[config.mk]
export PLATFORM = ihp-sg13g2
export DESIGN_NAME = balancer_n_flat
export DESIGN_NICKNAME = d
export VERILOG_FILES = /design/src/rtl/balancer_n_pkg.sv /design/src/rtl/balancer_n_if.sv /design/src/rtl/balancer_n_rolling_window_sum.sv /design/src/rtl/balancer_n.sv /design/src/flat_wrapper.sv
export SDC_FILE = /design/constraint.sdc
export NUM_CORES = 2
export LEC_CHECK = 0
export BUFFER_PORTS_ARGS = -buffer_cell sg13g2_buf_2
export CAP_MARGIN = 25
export CORE_MARGIN = 22
export CORE_UTILIZATION = 40
export DETAILED_ROUTE_END_ITERATION = 12
export SYNTH_ARGS = -nofsm -noshare
export SYNTH_HDL_FRONTEND = slang
export SYNTH_HIERARCHICAL = 1
export SYNTH_SLANG_ARGS = --single-unit
[constraint.sdc]
create_clock -name clk -period 12.25 [get_ports clk]
set_input_delay 2.45 -clock clk [delete_from_list [all_inputs] [get_ports clk]]
set_output_delay 2.45 -clock clk [all_outputs]
set_load 0.02 [all_outputs]
[src/rtl/balancer_n_pkg.sv]
// Shared definitions for the N-channel belt balancer.
//   SAMPLE_W  : sample / window-sum width (signed two's complement)
//   MAX_N     : largest supported channel count
//   state_t   : divert state machine encoding (IDLE=0, DIVERT=1)
//   onehot    : index -> one-hot vector (bits at or above n forced to 0)
//   sat_add32 : saturating signed add, only used when BALANCER_N_SATURATE_EN
//               is defined
package balancer_pkg;

    localparam int unsigned SAMPLE_W = 32;
    localparam int unsigned MAX_N    = 16;

    localparam logic signed [SAMPLE_W-1:0] SAT_MAX = 32'sh7FFF_FFFF;
    localparam logic signed [SAMPLE_W-1:0] SAT_MIN = 32'sh8000_0000;

    typedef enum logic {
        IDLE   = 1'b0,
        DIVERT = 1'b1
    } state_t;

    function automatic logic [MAX_N-1:0] onehot(input int unsigned idx,
                                                input int unsigned n);
        logic [MAX_N-1:0] r;
        r = '0;
        for (int unsigned k = 0; k < MAX_N; k++) begin
            if (k == idx && k < n) begin
                r[k] = 1'b1;
            end
        end
        return r;
    endfunction

    function automatic logic signed [SAMPLE_W-1:0] sat_add32(
        input logic signed [SAMPLE_W-1:0] a,
        input logic signed [SAMPLE_W-1:0] b
    );
        logic [SAMPLE_W:0] s;
        s = {a[SAMPLE_W-1], a} + {b[SAMPLE_W-1], b};
        // The two top bits disagree only when the true result left 32-bit range.
        if (s[SAMPLE_W] != s[SAMPLE_W-1]) begin
            return s[SAMPLE_W] ? SAT_MIN : SAT_MAX;
        end
        return s[SAMPLE_W-1:0];
    endfunction

endpackage

[src/rtl/balancer_n_if.sv]
// Sample/control bus of balancer_n.
//   in_valid   : new sample set strobe          (master -> slave)
//   in_data    : N packed signed 32-bit samples (master -> slave)
//   threshold  : signed imbalance threshold     (master -> slave)
//   warm       : window filled                  (slave -> master)
//   active     : divert in progress             (slave -> master)
//   divert_src : one-hot busiest channel        (slave -> master)
//   divert_dst : one-hot idlest channel         (slave -> master)
//   sum_out    : N packed window sums           (slave -> master)
interface balancer_n_if #(parameter int unsigned N = 4);
    import balancer_pkg::*;

    logic                       in_valid;
    logic [N*SAMPLE_W-1:0]      in_data;
    logic signed [SAMPLE_W-1:0] threshold;
    logic                       warm;
    logic                       active;
    logic [N-1:0]               divert_src;
    logic [N-1:0]               divert_dst;
    logic [N*SAMPLE_W-1:0]      sum_out;

    modport master (
        output in_valid, in_data, threshold,
        input  warm, active, divert_src, divert_dst, sum_out
    );

    modport slave (
        input  in_valid, in_data, threshold,
        output warm, active, divert_src, divert_dst, sum_out
    );

endinterface

[src/rtl/balancer_n_rolling_window_sum.sv]
// One channel's rolling window: DEPTH-entry ring buffer plus running sum.
//   clk, rst : clock, synchronous active-high reset
//   in_valid : accept sample into slot wr_ptr
//   wr_ptr   : shared write pointer (slot holding the oldest sample)
//   sample   : new signed sample
//   sum      : registered sum of the last DEPTH samples
// With BALANCER_N_SATURATE_EN defined the sum clamps to the 32-bit range
// instead of wrapping; ring contents always stay exact.
module rolling_window_sum #(
    parameter int unsigned DEPTH    = 8,
    parameter int unsigned SAMPLE_W = 32
) (
    input  logic                       clk,
    input  logic                       rst,
    input  logic                       in_valid,
    input  logic [$clog2(DEPTH)-1:0]   wr_ptr,
    input  logic signed [SAMPLE_W-1:0] sample,
    output logic signed [SAMPLE_W-1:0] sum
);

    localparam int unsigned PTR_W = $clog2(DEPTH);

    logic signed [SAMPLE_W-1:0] ring [DEPTH];
    logic signed [SAMPLE_W-1:0] oldest;
    logic signed [SAMPLE_W-1:0] sum_next;

    assign oldest = ring[wr_ptr];

`ifdef BALANCER_N_SATURATE_EN
    localparam int unsigned WIDE_W = SAMPLE_W + PTR_W + 1;
    localparam logic signed [WIDE_W-1:0] MAXW = WIDE_W'({1'b0, {(SAMPLE_W-1){1'b1}}});
    localparam logic signed [WIDE_W-1:0] MINW = ~MAXW;

    logic signed [WIDE_W-1:0] inc_wide;
    logic signed [WIDE_W-1:0] total_wide;
    logic signed [WIDE_W-1:0] pick_wide;
    logic                     sat_q;
    logic                     sat_next;

    // While the stored sum is clipped it no longer equals the ring total, so
    // the exact total is rebuilt from the ring until it is back in range.
    always_comb begin
        inc_wide   = WIDE_W'(sum) + WIDE_W'(sample) - WIDE_W'(oldest);
        total_wide = WIDE_W'(sample);
        for (int unsigned i = 0; i < DEPTH; i++) begin
            if (PTR_W'(i) != wr_ptr) begin
                total_wide = total_wide + WIDE_W'(ring[i]);
            end
        end
        pick_wide = (sat_q || inc_wide > MAXW || inc_wide < MINW) ? total_wide : inc_wide;
        sat_next  = (pick_wide > MAXW) || (pick_wide < MINW);
        if (pick_wide > MAXW) begin
            sum_next = MAXW[SAMPLE_W-1:0];
        end else if (pick_wide < MINW) begin
            sum_next = MINW[SAMPLE_W-1:0];
        end else begin
            sum_next = pick_wide[SAMPLE_W-1:0];
        end
    end

    always_ff @(posedge clk) begin
        if (rst) begin
            sat_q <= 1'b0;
        end else if (in_valid) begin
            sat_q <= sat_next;
        end
    end
`else
    always_comb begin
        sum_next = sum + sample - oldest;
    end
`endif

    always_ff @(posedge clk) begin
        if (rst) begin
            for (int unsigned i = 0; i < DEPTH; i++) begin
                ring[i] <= '0;
            end
            sum <= '0;
        end else if (in_valid) begin
            ring[wr_ptr] <= sample;
            sum          <= sum_next;
        end
    end

endmodule

[src/rtl/balancer_n.sv]
// N-channel belt balancer: rolling window sums per channel, busiest/idlest
// detection, and a hysteresis FSM issuing a latched one-hot divert request.
//   clk, rst : clock, synchronous active-high reset
//   bus      : balancer_n_if.slave (in_valid, in_data, threshold in;
//              warm, active, divert_src, divert_dst, sum_out out)
// Optional build macro BALANCER_N_SATURATE_EN: saturating sums and
// threshold arithmetic instead of wrap-around.
module balancer_n
    import balancer_pkg::*;
#(
    parameter int unsigned N     = 4,
    parameter int unsigned DEPTH = 8,
    parameter int unsigned HOLD  = 4,
    parameter int          HYST  = 2
) (
    input  logic          clk,
    input  logic          rst,
    balancer_n_if.slave   bus
);

    localparam int unsigned IDX_W  = $clog2(N);
    localparam int unsigned PTR_W  = $clog2(DEPTH);
    localparam int unsigned FILL_W = $clog2(DEPTH + 1);
    localparam int unsigned HOLD_W = $clog2(HOLD + 1);
    localparam logic signed [SAMPLE_W-1:0] HYST_S = SAMPLE_W'(HYST);

    logic [PTR_W-1:0]           wr_ptr;
    logic [FILL_W-1:0]          fill;
    logic                       warm_q;
    logic signed [SAMPLE_W-1:0] sums [N];

    // ---------------- stage 1: window sums ----------------
    for (genvar k = 0; k < N; k++) begin : g_ch
        rolling_window_sum #(
            .DEPTH   (DEPTH),
            .SAMPLE_W(SAMPLE_W)
        ) u_win (
            .clk     (clk),
            .rst     (rst),
            .in_valid(bus.in_valid),
            .wr_ptr  (wr_ptr),
            .sample  (bus.in_data[SAMPLE_W*k +: SAMPLE_W]),
            .sum     (sums[k])
        );
    end

    always_comb begin
        for (int unsigned k = 0; k < N; k++) begin
            bus.sum_out[SAMPLE_W*k +: SAMPLE_W] = sums[k];
        end
    end

    always_ff @(posedge clk) begin
        if (rst) begin
            wr_ptr <= '0;
            fill   <= '0;
            warm_q <= 1'b0;
        end else if (bus.in_valid) begin
            wr_ptr <= wr_ptr + PTR_W'(1);
            if (fill != FILL_W'(DEPTH)) begin
                fill <= fill + FILL_W'(1);
            end
            if (fill == FILL_W'(DEPTH - 1)) begin
                warm_q <= 1'b1;
            end
        end
    end

    assign bus.warm = warm_q;

    // ---------------- stage 2: busiest / idlest ----------------
    logic [IDX_W-1:0]           max_idx_c, min_idx_c, max_idx, min_idx;
    logic signed [SAMPLE_W-1:0] max_sum_c, min_sum_c, max_sum, min_sum;
    logic                       warm_s2;

    // Strict comparisons keep the lowest index on ties.
    always_comb begin
        max_idx_c = '0;
        min_idx_c = '0;
        max_sum_c = sums[0];
        min_sum_c = sums[0];
        for (int unsigned k = 1; k < N; k++) begin
            if (sums[k] > max_sum_c) begin
                max_sum_c = sums[k];
                max_idx_c = IDX_W'(k);
            end
            if (sums[k] < min_sum_c) begin
                min_sum_c = sums[k];
                min_idx_c = IDX_W'(k);
            end
        end
    end

    // warm travels with the stage-2 data so the FSM only ever sees extremes
    // computed from a full window.
    always_ff @(posedge clk) begin
        if (rst) begin
            max_idx <= '0;
            min_idx <= '0;
            max_sum <= '0;
            min_sum <= '0;
            warm_s2 <= 1'b0;
        end else begin
            max_idx <= max_idx_c;
            min_idx <= min_idx_c;
            max_sum <= max_sum_c;
            min_sum <= min_sum_c;
            warm_s2 <= warm_q;
        end
    end

    // ---------------- divert FSM ----------------
    state_t                     state_q, state_d;
    logic [HOLD_W-1:0]          hold_q, hold_d;
    logic [IDX_W-1:0]           src_q, src_d, dst_q, dst_d;
    logic signed [SAMPLE_W-1:0] entry_rhs, exit_rhs;

`ifdef BALANCER_N_SATURATE_EN
    localparam logic signed [SAMPLE_W-1:0] NEG_HYST = -HYST_S;
    assign entry_rhs = sat_add32(min_sum, bus.threshold);
    assign exit_rhs  = sat_add32(sat_add32(sums[dst_q], bus.threshold), NEG_HYST);
`else
    assign entry_rhs = min_sum + bus.threshold;
    assign exit_rhs  = sums[dst_q] + bus.threshold - HYST_S;
`endif

    always_comb begin
        state_d = state_q;
        hold_d  = hold_q;
        src_d   = src_q;
        dst_d   = dst_q;
        unique case (state_q)
            IDLE: begin
                if (warm_s2 && max_idx != min_idx && max_sum > entry_rhs) begin
                    state_d = DIVERT;
                    hold_d  = HOLD_W'(HOLD);
                    src_d   = max_idx;
                    dst_d   = min_idx;
                end
            end
            DIVERT: begin
                if (hold_q != '0) begin
                    hold_d = hold_q - HOLD_W'(1);
                end else if (sums[src_q] <= exit_rhs) begin
                    state_d = IDLE;
                end
            end
            default: state_d = IDLE;
        endcase
    end

    always_ff @(posedge clk) begin
        if (rst) begin
            state_q <= IDLE;
            hold_q  <= '0;
            src_q   <= '0;
            dst_q   <= '0;
        end else begin
            state_q <= state_d;
            hold_q  <= hold_d;
            src_q   <= src_d;
            dst_q   <= dst_d;
        end
    end

    // Output register stage driven from the state register.
    always_ff @(posedge clk) begin
        if (rst) begin
            bus.active     <= 1'b0;
            bus.divert_src <= '0;
            bus.divert_dst <= '0;
        end else begin
            bus.active     <= (state_q == DIVERT);
            bus.divert_src <= (state_q == DIVERT) ? N'(onehot(32'(src_q), N)) : '0;
            bus.divert_dst <= (state_q == DIVERT) ? N'(onehot(32'(dst_q), N)) : '0;
        end
    end

endmodule

[src/flat_wrapper.sv]
// flat-port wrapper written by rule: the top's interface ports become plain ports
module balancer_n_flat import balancer_pkg::*;
#(
    parameter int unsigned N     = 4,
    parameter int unsigned DEPTH = 8,
    parameter int unsigned HOLD  = 4,
    parameter int          HYST  = 2
)
  (clk, rst, bus_in_valid, bus_in_data, bus_threshold, bus_warm, bus_active, bus_divert_src, bus_divert_dst, bus_sum_out);
  balancer_n_if #(.N(N)) bus_i ();
  input  logic clk;
  input  logic rst;
  input wire logic [$bits(bus_i.in_valid)-1:0] bus_in_valid;
  input wire logic [$bits(bus_i.in_data)-1:0] bus_in_data;
  input wire logic [$bits(bus_i.threshold)-1:0] bus_threshold;
  output wire logic [$bits(bus_i.warm)-1:0] bus_warm;
  output wire logic [$bits(bus_i.active)-1:0] bus_active;
  output wire logic [$bits(bus_i.divert_src)-1:0] bus_divert_src;
  output wire logic [$bits(bus_i.divert_dst)-1:0] bus_divert_dst;
  output wire logic [$bits(bus_i.sum_out)-1:0] bus_sum_out;
  assign bus_i.in_valid = bus_in_valid;
  assign bus_i.in_data = bus_in_data;
  assign bus_i.threshold = bus_threshold;
  assign bus_warm = bus_i.warm;
  assign bus_active = bus_i.active;
  assign bus_divert_src = bus_i.divert_src;
  assign bus_divert_dst = bus_i.divert_dst;
  assign bus_sum_out = bus_i.sum_out;
  balancer_n #(.N(N), .DEPTH(DEPTH), .HOLD(HOLD), .HYST(HYST)) u_core (.clk(clk), .rst(rst), .bus(bus_i));
endmodule
== Word-level counts from Yosys, hierarchy flattened ==
Memories as Yosys holds them, arrays and structs flattened. A register that Yosys moved wholly into a read port is not among the register bits.
Cells that the tools add are included.
Word-level totals
  register bits: 222
  bits in latches: 0
  bits in writable memories: 1024
  ROM bits: 0
  input bits: 163
  output and inout bits: 138
  logic and storage cells: 133
  memories kept: 4
Operators by class
  add/sub/neg operators: 14
  multipliers: 0
  div/mod/pow operators: 0
  $lt $le $gt $ge: 10
  eq/ne operators: 11
  shift-type cells: 0
  multiplexer cells: 58
  bitwise logic cells: 3
  reductions and logical operators: 14
Memories
  u_core.g_ch[0].u_win.ring: depth 8, bits a word 32, read ports 1, clocked after memory_dff 1, write ports 8, RTL line balancer_n_rolling_window_sum.sv:23  | logic signed [SAMPLE_W-1:0] ring [DEPTH];
  u_core.g_ch[1].u_win.ring: depth 8, bits a word 32, read ports 1, clocked after memory_dff 1, write ports 8, RTL line balancer_n_rolling_window_sum.sv:23
  u_core.g_ch[2].u_win.ring: depth 8, bits a word 32, read ports 1, clocked after memory_dff 1, write ports 8, RTL line balancer_n_rolling_window_sum.sv:23
  u_core.g_ch[3].u_win.ring: depth 8, bits a word 32, read ports 1, clocked after memory_dff 1, write ports 8, RTL line balancer_n_rolling_window_sum.sv:23
Operators by type and width (number)
  32-bit 2-to-1 mux: 14
  32-bit adder: 6
  32-bit binary-select mux with 2-bit select: 2
  32-bit greater-than comparator: 4
  32-bit OR reduction: 4
  32-bit subtractor: 4
  32-bit < comparator: 3
  3-bit 2-to-1 mux: 14
  32-bit less-or-equal comparator: 1
  32-bit by 3-bit subtractor with 32-bit output (second input constant): 1
  1-bit 2-to-1 mux: 22
  2-bit == test (first input constant): 4
  2-bit 2-to-1 mux: 4
  2-bit AND reduction: 4
  3-bit greater-or-equal comparator (second input constant): 2
  2-bit inverter with 3-bit output: 2
  3-bit case mux with 2 select lines: 1
  4-bit by 1-bit adder with 4-bit output (second input constant): 1
  1-bit by 2-bit == test with 1-bit output (first input constant): 2
  4-bit by 3-bit == test with 1-bit output (second input constant): 1
  2-bit logical NOT: 2
  4-bit != test (second input constant): 1
  3-bit by 1-bit adder with 3-bit output (second input constant): 1
  3-bit nonzero test: 1
  8 further kinds: 9

== Logic depth before layout (Yosys ltp) ==
  word-level depth: 10
  depth in mapped cells: 33
  gate-level depth less buffers: 21

== Cells and area by module ==
The synthesis kept the hierarchy.
Modules (own cells, without submodules)
  balancer_n: instances 1, cells each 3149, area an instance 37561.1 um2, sequential area each 4604.9 um2
  rolling_window_sum at u_core.g_ch[0].u_win: instances 1, cells each 2297, area an instance 33369.1 um2, sequential area each 14108.8 um2
  rolling_window_sum at u_core.g_ch[3].u_win: instances 1, cells each 2273, area an instance 33207.9 um2, sequential area each 14108.8 um2
  rolling_window_sum at u_core.g_ch[2].u_win: instances 1, cells each 2246, area an instance 33106.4 um2, sequential area each 14108.8 um2
  rolling_window_sum at u_core.g_ch[1].u_win: instances 1, cells each 2260, area an instance 33060.6 um2, sequential area each 14108.8 um2

== Worst setup path after synthesis ==
OpenSTA, ideal clock, no wires.
  path type: input to register
  start: input bus_threshold[0]
  end: register u_core.state_q
  library setup time: 0.126 ns
  data arrival time: 5.608 ns
  required time: 12.124 ns
  setup slack: 6.516 ns
  stages: 30
  buffers on the path: 9
  path through: buf_4 nor2b_1 a221oi_1 buf_2 o21ai_1 nand3_1 buf_4 o21ai_1 o21ai_1 buf_4 a221oi_1 buf_4 o21ai_1 buf_4 or2_1 buf_4 a221oi_1 buf_4 nand3_1 buf_4 a221oi_1 nand4_1 xor2_1 a221oi_1 o21ai_1 nand3_1 and4_1 a221oi_1 o21ai_1 a21oi_1
On the way
  longest elaborated chain between the ends: 6
  elaborated cells on any way between the ends: 10
  those cells by class: 3 x add/sub; 2 x order compare; 4 x mux; 1 x reduce/logical
RTL lines
  start, declared: RTL line flat_wrapper.sv:15  | input wire logic [$bits(bus_i.threshold)-1:0] bus_threshold;
  32-bit adder: RTL line balancer_n.sv:124  | assign exit_rhs = sums[dst_q] + bus.threshold - HYST_S;
  32-bit by 3-bit subtractor with 32-bit output: RTL line balancer_n.sv:124
  32-bit less-or-equal comparator: RTL line balancer_n.sv:144  | end else if (sums[src_q] <= exit_rhs) begin
  1-bit 2-to-1 mux: RTL line balancer_n.sv:144
  1-bit 2-to-1 mux: RTL line balancer_n.sv:142  | if (hold_q != '0) begin
  1-bit case mux with 2 select lines (*): RTL line balancer_n.sv:132  | unique case (state_q)
  end signal, assigned: RTL line balancer_n.sv:159  | state_q <= state_d;
  end, declared: RTL line balancer_n.sv:113  | state_t state_q, state_d;
Every way passes the cells marked *; elsewhere a longest branch is shown, timed or not.
A chain may end at the register's enable or synchronous reset.

== Worst setup path in the final report ==
Same ends and word-level chain as after synthesis.

==> results.json <==
{
  "fmax_ghz": 0.149,
  "cts.path.max_buffers": 4,
  "core_um2": 424000,
  "max-cap-violations": 0,
  "die_x_um": 697,
  "fill_cells": 26000,
  "synth_top_area_share_pct": 35.8,
  "design_area_um2": 187000,
  "setup_viol": 0,
  "num_tap_cells": 0,
  "drt_first_pass_iters": 5,
  "metal3_usage_pct": 19.7,
  "postCtsResizedCells": 0,
  "yosys-top-cells-area": "dfrbpq_1, nand2_1, o21ai_1",
  "tightest_slew_ps": 914,
  "cp.required_ps": 12540,
  "start_util_pct": 40.2,
  "crit_type": "in -> reg",
  "cts_made_buffers": 205,
  "grt-ovfl-total": 0,
  "multi_input_area_um2": 94100,
  "rsz0062_at_grt": "false",
  "vias_per_cell": 6.30,
  "ioPinCount": 301,
  "leakagePower_uw": 15.6,
  "critPathMaxFanout": 8,
  "clock_sinks": 1246,
  "fin_total_pwr_uw": 17500,
  "finalNonFillerCells": 13700,
  "status": "finished with violations",
  "postCtsSetupRepairBufs": 0,
  "htreeDepth": 5,
  "drt-initial-drc-count": 5143,
  "use_metal4_pct": 0.243,
  "slew_headroom_pct": 63.5,
  "worstSkewPairLatency_ps": 450,
  "cp.arrival_ps": 7000,
  "grt_use_total_pct": 10.9,
  "die_h_um": 697,
  "holdWs_ps": 287,
  "wl_metal3_um": 209000,
  "seq_area_frac_synth_pct": 35.8,
  "peakVddDrop_mv": 5.68,
  "io_buffers": 300,
  "ys_types": 43,
  "yosys-top-cells-count": "nand2_1, o21ai_1, dfrbpq_1, buf_1, nor2_1",
  "cts_tree": "done",
  "dr_wl_metal4_um": 16000,
  "postRouteAntennaNets": 0,
  "drive_gt1_share_pct": 4.42,
  "period_needed_ps": 6710,
  "ys.flop_type": "dfrbpq_1",
  "placedCellCount": 13500,
  "clk_root_buffer_cell": "buf_16",
  "grt_max_degree": 17,
  "place_area_um2": 177000,
  "violations": "fanout limit",
  "setup-tns-final_ps": 0,
  "p_per_area_nw_per_um2": 93.8,
  "syn_area_per_cell_um2": 13.9,
  "ys_warn_count": 8,
  "dr_total_vias": 86400,
  "synth_seq_cells": 1246,
  "antenna_found_initial": 14,
  "endpoint_kind": "flip-flop",
  "grt_pass1_vias": 83500,
  "hold_buffers": 0,
  "skew_ps": 20.8,
  "area_growth_pct": 9.74,
  "fin_nets": 13900,
  "cp-start-kind": "input port",
  "yosysMostFrequentCell": "nand2_1",
  "num_rows": 172,
  "wl_per_cell_um": 31.3,
  "gr-usage-metal2_pct": 24.0,
  "syn_inst": 12200,
  "fin_crit_sh_pct": 54.8,
  "grt_pass1_wl_um": 622000,
  "seqCellArea_um2": 61000,
  "path_clk_slew_ps": 20,
  "wl_metal2_um": 202000,
  "hold_violations": 0,
  "place_congestion": 0.529,
  "drv_fanout": 2,
  "dieArea_um2": 485000,
  "gr-max-usage-layer": "Metal2",
  "routed_wl_um": 429000,
  "maxSlewViolCount": 0,
  "route.detailed.drc": 0,
  "dp_hpwl_um": 347000,
  "synth_area_leader_cell": "dfrbpq_1",
  "hp-class": "reg -> reg",
  "synth_area_um2": 170000
}
## power breakdown
part / total [µW] / internal (µW) / switching [µW]
Clock: 3840 / 2480 / 1340
Sequential: 6230 / 5920 / 312
Combinational: 7460 / 3010 / 4440
Total: 17500 / 11400 / 6100
## stage by stage
step	utilization, %	setup WS [ps]
floorplan	-	6520
global placement	41.8	5340
detailed placement	41.8	5310
CTS	44.1	5900
global route	44.1	5420
finish	44.1	5540
## critical path: stages
cell and delay, ps:
buf_2 110, buf_1 150, nor2b_1 150, a221oi_1 180, o21ai_1 190, nand3_1 240, o21ai_1 190, o21ai_1 200
a221oi_1 520, o21ai_1 250, or2_1 190, a221oi_1 410, nand3_1 330, a221oi_1 210, nand4_1 260, xor2_1 170
a221oi_1 190, o21ai_1 110, nand3_1 60, and4_1 160, a221oi_1 90, o21ai_1 110, a21oi_1 80
## registers in the layout, indices dropped and copies added (netlist names), 2 cells and up
register	cells
u_core/max_sum	32
u_core/min_sum	32
u_core/hold_q	3
u_core/dst_q	2
u_core/g_ch.u_win/sum	128
u_core/g_ch.u_win/ring	1024
u_core/bus.divert_dst	4
u_core/max_idx	2
u_core/wr_ptr	3
u_core/src_q	2
u_core/min_idx	2
u_core/bus.divert_src	4
u_core/fill	4
## kinds of logic (layout without fill, tap and decap cells)
logic type,count (synthesis),count (layout),synth area share [%]
AOI/OAI and AO/OA,2747,2747,16.1
and+or+nand+nor,5121,5121,24.7
buffers and inverters,1820,2055,8.90
muxes,606,606,8.61
other,5,1251,0.0213
xor gates and xnor gates,680,680,5.80
DFF,1246,1246,35.8
## cells in the final DEF, fill, tap and decap left out, types with 12 or more instances in the layout
cell type and count:
o21ai_1 1585, a21oi_1 514, nand2_1 2650, mux4_1 184, xor2_1 176, a22oi_1 191
mux2_1 422, tiehi 1246, and4_1 46, nand4_1 80, nand2b_1 170, or4_1 39
inv_1 391, buf_2 300, nand3b_1 58, or2_1 152, nor3_2 12, dfrbpq_1 1246
xnor2_1 504, buf_1 1142, or3_1 64, and3_1 67, a21o_1 193, a21oi_2 23
nand3_1 245, nor2b_1 167, nor2_1 743, nor4_1 92, nor3_1 215, buf_16 209
and2_1 275, a221oi_1 239, nor2_2 13, nor4_2 15
## per-layer routing
metal | up-vias | part of all wire [%]
Metal4 | 92 | 3.7
Metal5 | - | 0.36
Metal2 | 40100 | 47
Metal1 | 43900 | -
Metal3 | 2266 | 49
## layout make-up
class                           instances  area share [%]
Tie cell                             1246            4.84
Antenna cell                            5          0.0146
Sequential cell                      1246            32.7
Clock inverter                          1         0.00388
Timing Repair Buffer                 1442            5.89
Multi-Input combinational cell       9154            50.3
Clock buffer                          209            5.07
Inverter                              403            1.19
## worst paths after layout
kind	start	endpoint	slack (ps)	cells past startpoint
worst max-delay path	bus_threshold[0]	u_core/state_q$_SDFF_PP0_	5540	23
worst min-delay path	u_core/g_ch[1].u_win/ring[0][0]$_SDFFCE_PN0P_	u_core/g_ch[1].u_win/ring[0][0]$_SDFFCE_PN0P_	290	2
worst max register to register	u_core/g_ch[0].u_win/sum[26]$_SDFFE_PP0P_	u_core/min_sum[3]$_SDFF_PP0_	5930	27
worst min register to register	u_core/g_ch[1].u_win/ring[0][0]$_SDFFCE_PN0P_	u_core/g_ch[1].u_win/ring[0][0]$_SDFFCE_PN0P_	290	2
(Power assumes the default switching activity.)
